$ cat src/rtl/program_loader.sv
// Boot-time loader: packs a big-endian byte stream into 32-bit words, writes them to memory,
// then releases the processor. Optional trailing XOR checksum under `LOADER_CHECKSUM_EN.
module program_loader #(
    parameter logic [31:0] BASE_ADDR = 32'h0000_0000,
    parameter int unsigned MAX_WORDS = 64
) (
    input  logic        clk,
    input  logic        reset,
    input  logic        in_valid,
    input  logic [7:0]  in_data,
    input  logic        in_last,
    output logic        in_ready,
    output logic [31:0] mem_adr,
    output logic [31:0] mem_wd,
    output logic        mem_we,
    output logic        cpu_hold,
    output logic        done,
    output logic        error,
    output logic [15:0] word_count
);

    typedef enum logic [2:0] {
        StLoad  = 3'd0,
        StWrite = 3'd1,
`ifdef LOADER_CHECKSUM_EN
        StCheck = 3'd2,
`endif
        StDone  = 3'd3,
        StErr   = 3'd4
    } state_e;

    localparam logic [15:0] MaxWords = 16'(MAX_WORDS);

    state_e      state_q;
    logic [1:0]  byte_idx_q;
    logic [23:0] word_q;
    logic        last_f_q;
`ifdef LOADER_CHECKSUM_EN
    logic [7:0]  xor_q;
`endif

    logic        accept;
    logic [15:0] count_inc;
    logic [31:0] wr_adr;

    // in_ready is a register, so acceptance never depends combinationally on in_valid.
    assign accept    = in_valid && in_ready;
    assign count_inc = word_count + 16'd1;
    assign wr_adr    = BASE_ADDR + {14'd0, word_count, 2'b00};

    always_ff @(posedge clk or negedge reset) begin
        if (!reset) begin
            state_q    <= StLoad;
            byte_idx_q <= 2'd0;
            word_q     <= 24'd0;
            last_f_q   <= 1'b0;
`ifdef LOADER_CHECKSUM_EN
            xor_q      <= 8'd0;
`endif
            in_ready   <= 1'b0;
            mem_adr    <= BASE_ADDR;
            mem_wd     <= 32'd0;
            mem_we     <= 1'b0;
            cpu_hold   <= 1'b1;
            done       <= 1'b0;
            error      <= 1'b0;
            word_count <= 16'd0;
        end else begin
            mem_we <= 1'b0;
            case (state_q)
                StLoad: begin
                    // Also covers the first cycle after reset release.
                    in_ready <= 1'b1;
                    if (accept) begin
`ifdef LOADER_CHECKSUM_EN
                        xor_q <= xor_q ^ in_data;
`endif
                        if (byte_idx_q == 2'd3) begin
                            state_q    <= StWrite;
                            in_ready   <= 1'b0;
                            mem_we     <= 1'b1;
                            mem_adr    <= wr_adr;
                            mem_wd     <= {word_q, in_data};
                            last_f_q   <= in_last;
                            byte_idx_q <= 2'd0;
                        end else if (in_last) begin
                            // Image ends mid-word: nothing of this word is written.
                            state_q  <= StErr;
                            in_ready <= 1'b0;
                            error    <= 1'b1;
                        end else begin
                            word_q     <= {word_q[15:0], in_data};
                            byte_idx_q <= byte_idx_q + 2'd1;
                        end
                    end
                end
                StWrite: begin
                    word_count <= count_inc;
                    if (last_f_q) begin
`ifdef LOADER_CHECKSUM_EN
                        state_q  <= StCheck;
                        in_ready <= 1'b1;
`else
                        state_q  <= StDone;
                        done     <= 1'b1;
                        cpu_hold <= 1'b0;
`endif
                    end else if (count_inc == MaxWords) begin
                        state_q <= StErr;
                        error   <= 1'b1;
                    end else begin
                        state_q  <= StLoad;
                        in_ready <= 1'b1;
                    end
                end
`ifdef LOADER_CHECKSUM_EN
                StCheck: begin
                    if (accept) begin
                        in_ready <= 1'b0;
                        if (in_data == xor_q) begin
                            state_q  <= StDone;
                            done     <= 1'b1;
                            cpu_hold <= 1'b0;
                        end else begin
                            state_q <= StErr;
                            error   <= 1'b1;
                        end
                    end
                end
`endif
                StDone: begin
                    in_ready <= 1'b0;
                end
                StErr: begin
                    in_ready <= 1'b0;
                end
                default: begin
                    state_q  <= StErr;
                    in_ready <= 1'b0;
                    error    <= 1'b1;
                end
            endcase
        end
    end

endmodule

$ cat config.mk
export PLATFORM = ihp-sg13g2
export DESIGN_NAME = program_loader
export DESIGN_NICKNAME = d
export VERILOG_FILES = /design/src/rtl/program_loader.sv
export SDC_FILE = /design/constraint.sdc
export NUM_CORES = 1
export LEC_CHECK = 0
export BUFFER_PORTS_ARGS = -buffer_cell sg13g2_buf_2
export CAP_MARGIN = 20
export CORE_MARGIN = 24
export CORE_UTILIZATION = 58
export DETAILED_ROUTE_END_ITERATION = 12
export HOLD_SLACK_MARGIN = 0.15
export PLACE_DENSITY = 0.85
export SYNTH_ARGS = -nofsm -noshare
export SYNTH_HDL_FRONTEND = slang
export SYNTH_SLANG_ARGS = --single-unit
$ cat constraint.sdc
create_clock -name clk -period 2.7 [get_ports clk]
set_input_delay 0.54 -clock clk [delete_from_list [all_inputs] [get_ports clk]]
set_output_delay 0.54 -clock clk [all_outputs]
set_load 0.01 [all_outputs]
Word level (Yosys, flattened, before mapping)
Cells that the tools add are included.
Cells by class
  bitwise logic cells: 3
  reduce and logical (&&, ||, !) cells: 10
  equality and inequality tests: 13
  add/subtract/negate cells: 2
  muxes and demuxes: 23
Operators with widths (number)
  $add 16x1->16 const B: 1
  $eq 16x7->1 const B: 1
  $mux 3: 5
  $mux 1: 13
  $ne 2x2->1 const B: 6
  $pmux 3 s3: 1
  $reduce_and 3->1: 3
  $reduce_and 6->1: 1
  $mux 2: 2
  $reduce_and 2->1: 2
  $reduce_and 4->1: 1
  $eq 3x1->1 const B: 1
  $eq 3x2->1 const B: 1
  $eq 3x3->1 const B: 1
  $logic_not 3->1: 1
  $ne 3x3->1 const B: 1
  $not 1->1: 3
  $pmux 1 s3: 1
  $add 2x1->2 const B: 1
  $eq 2x2->1 const B: 1
  $ne 2x1->1 const B: 1
  $pmux 1 s2: 1
  $reduce_or 2->1: 1
  $logic_and 1x1->1: 1
Storage, ports and cells
  input bits: 12
  register bits after elaboration: 99
  output and inout port bits: 85
  word-level logic and storage cells: 63

Depth between registers and ports, before layout
  word-level depth: 5
  mapped depth: 6
  gate-level depth less buffers: 5

Least setup slack after synthesis
No wires, ideal clock.
  path type: input port to flip-flop
  start point: in in_valid
  end point: reg mem_adr[17]
  cell stages on the path: 6
  path buffers: 2
  slack: 1.437 ns
  arrival time: 1.145 ns
  setup time: 0.118 ns
  cell sequence: and2_1 > nand2_1 > or2_1 > buf_2 > buf_4 > mux2_1
On the way
  longest elaborated chain between the ends: 2
RTL lines
  start: declaration: RTL line 9  | input logic in_valid,
  $logic_and 1x1->1: RTL line 47  | assign accept = in_valid && in_ready;
  $reduce_and 3->1 (no source line)
  end signal: assignment: RTL line 82  | mem_adr <= wr_adr;
  end: declaration: RTL line 13  | output logic [31:0] mem_adr,
No other way between the ends.
A chain may end at the register's enable or synchronous reset.

Worst setup path after layout
  start point: reg state_q[1]
  end point: reg mem_wd[9]
On the way
  longest elaborated chain between the ends: 2
RTL lines
  start: declaration: RTL line 34  | state_e state_q;
  start signal: assignment: RTL line 53  | state_q <= StLoad;
  start signal: assignment: RTL line 79  | state_q <= StWrite;
  start signal: assignment: RTL line 88  | state_q <= StErr;
  $logic_not 3->1: RTL line 70  | case (state_q)
  $reduce_and 3->1 (no source line)
  end signal: assignment: RTL line 83  | mem_wd <= {word_q, in_data};
  end: declaration: RTL line 14  | output logic [31:0] mem_wd,
No other way between the ends.

==> impl_metrics.json <==
{
  "hpwl_um": 9510,
  "fin_crit_sh_pct": 55.9,
  "syn_avg_cell_area_um2": 25.5,
  "final_cell_area_um2": 8630,
  "grt_overflow": 0,
  "antenna_found_initial": 0,
  "fill_cells": 524,
  "hold_violations": 0,
  "tightest_slew_ns": 0.243,
  "startpoint_type": "flip-flop",
  "clkPwrFrac_pct": 28.8,
  "htreeDepth": 4,
  "grt_max_degree": 17,
  "peakVddDrop_v": 0.00345,
  "clkTransAtPathRegs_ns": 0.04,
  "required_ns": 2.92,
  "power.internal_uw": 2450,
  "ys_seq_area_share_pct": 65.4,
  "place_congestion": 0.513,
  "antennaDiodeCount": 0,
  "die_w_um": 161,
  "drv_slew": 0,
  "dp.cells": 387,
  "slew_headroom_pct": 90.3,
  "synth-seq-cells": 99,
  "clock_path_buffers": 2,
  "max_freq_mhz": 663,
  "drt-wirelength-per-cell_um": 29.0,
  "root_buffer": "buf_4",
  "cts_buffers": 17,
  "track_usage_pct": 6.43,
  "path_class": "flip-flop to flip-flop",
  "finalClockSkew_ns": 0.00461,
  "p_per_area_nw_per_um2": 327,
  "numClockSinks": 99,
  "yosysUniqueCellTypes": 30,
  "hp-class": "flip-flop to flip-flop",
  "fin_crit_ns": 1.51,
  "rsz0062_at_grt": "false",
  "synth_cells": 291,
  "hold_depth": 1,
  "tap_cells": 0,
  "p_leak_uw": 0.294,
  "final_common_cell": "dfrbpq_1",
  "status": "finished, violations left",
  "drt_iter0_drc": 105,
  "p_comb_share_pct": 1.3,
  "p_switching_uw": 379,
  "fin_ws_ns": 1.19,
  "ys_warn_count": 1,
  "die_h_um": 161,
  "grt_pass1_wl_um": 18500,
  "dieArea_um2": 26000,
  "final.setup.tns_ns": 0,
  "cp_max_fo": 8,
  "cts_hold_buf": 0,
  "detail_route.first_pass.iterations": 4,
  "insertion_delay_ns": 0.34,
  "rrSetupSlack_ns": 1.19,
  "dp_slack_ns": 0.864,
  "cts_resized": 0,
  "remaining_drc_errors": 0,
  "multi_input_area_um2": 2240,
  "p_sw_share_pct": 13.4,
  "layout-drive-gt1-share_pct": 24.5,
  "grt_pass1_vias": 2653,
  "power_uw": 2820,
  "io_pins": 97,
  "critPathCaptureType": "flip-flop",
  "row_count": 29,
  "max_cap_violations": 0,
  "synthToLayoutAreaGrowth_pct": 16.2,
  "instances_no_fill": 417,
  "core_um2": 12400,
  "port_buffers": 80,
  "drt-total-wl_um": 12100,
  "vias_per_cell": 5.73,
  "fin_nets": 418,
  "violations": "max-fanout violations",
  "cp.arrival_ns": 1.73,
  "seqPwrFrac_pct": 69.9,
  "worst-r2r-cell-count": 6,
  "vias": 2389,
  "syn_area_um2": 7420,
  "finalSetupViolCount": 0,
  "drv_fanout": 1,
  "initial_utilization_pct": 60.0,
  "cts_setup_buffers": 0,
  "ant_nets": 0,
  "mostFrequentLayoutCells": "99 x dfrbpq_1, 81 x buf_2, 75 x mux2_1, 27 x buf_1, 18 x inv_1",
  "register_area_um2": 4850,
  "cts_tree": "done",
  "placed_area_um2": 8160
}
[synth_stat cells, drive strengths merged]
cell type | number | area share (%)
dfrbpq | 99 | 65
mux2 | 75 | 18
buf | 27 | 4.0
nand2 | 15 | 1.5
xnor2 | 12 | 2.3
nand4 | 7 | 1.0
nor2 | 7 | 0.68
nand3 | 6 | 0.73
and2 | 5 | 0.64
inv | 5 | 0.37
nor2b | 4 | 0.49
o21ai | 4 | 0.49
xor2 | 4 | 0.78
and3 | 3 | 0.51
nand2b | 3 | 0.44
nor4 | 3 | 0.59
or2 | 3 | 0.37
a21oi | 2 | 0.24
nand3b | 2 | 0.34
nor3 | 2 | 0.34
a22oi | 1 | 0.15
and4 | 1 | 0.20
tielo | 1 | 0.098
[path summary, 6_finish.rpt]
kind / start / end
hold reg to reg: done / done
setup reg to reg: state_q[1] / mem_wd[9]
setup / recovery: state_q[1] / mem_wd[9]
max in group asynchronous: reset / word_q[3]
hold / removal: done / done
min in group asynchronous: reset / mem_wd[29]
[power by group through the flow]
stage               logic, uW  clock network (uW)  registers (uW)
CTS                      36.1                 826            1970
floorplan                9.86                   0            2000
finish                   37.0                 812            1980
global placement         34.4                   0            2000
global route             41.5                 884            1970
detailed placement       36.0                   0            2000
[metrics by stage]
stage / util (%) / hold slack (ns)
global route: 69.8 / 0.301
CTS: 69.8 / 0.292
floorplan: - / 0.289
detailed placement: 66.0 / 0.280
global placement: 66.0 / 0.274
finish: 69.8 / 0.284
[registers in the layout (all words and copies together) (netlist names)]
name / count
word_count: 16
byte_idx_q: 2
error: 1
mem_wd: 32
in_ready: 1
last_f_q: 1
mem_we: 1
cpu_hold: 1
state_q: 3
done: 1
word_q: 24
mem_adr: 16
[area by class of cell]
cell class	count	area share, %
Clock inverter	13	0.820
Sequential cell	99	56.2
Tie cell	16	1.35
Timing Repair Buffer	108	10.8
Clock buffer	17	4.54
Inverter	5	0.316
Multi-Input combinational cell	159	26.0
[critical path, cell delays in order (launching register included)]
cell,delay [ns]
dfrbpq_1,0.25
nor3_2,0.15
nand2_1,0.12
or2_1,0.24
buf_1,0.23
buf_1,0.21
mux2_1,0.18
[per-layer routing]
| metal | part of all wire, % | global-route usage, % | wire length, um |
|---|---|---|---|
| Metal2 | 54 | 15.8 | 6570 |
| Metal3 | 45 | 10.5 | 5470 |
| Metal4 | 0.47 | 0 | 57 |
| Metal5 | 0 | 0 | 0 |
[kinds of logic after synthesis]
logic type / count (synthesis) / share of synthesized area [%]
buf+inv: 32 / 4.38
flops: 99 / 65.4
simple gates: 61 / 7.82
other cells: 1 / 0.0978
compound gates: 7 / 0.880
xor+xnor: 16 / 3.13
mux: 75 / 18.3
(Power assumes the default switching activity.)
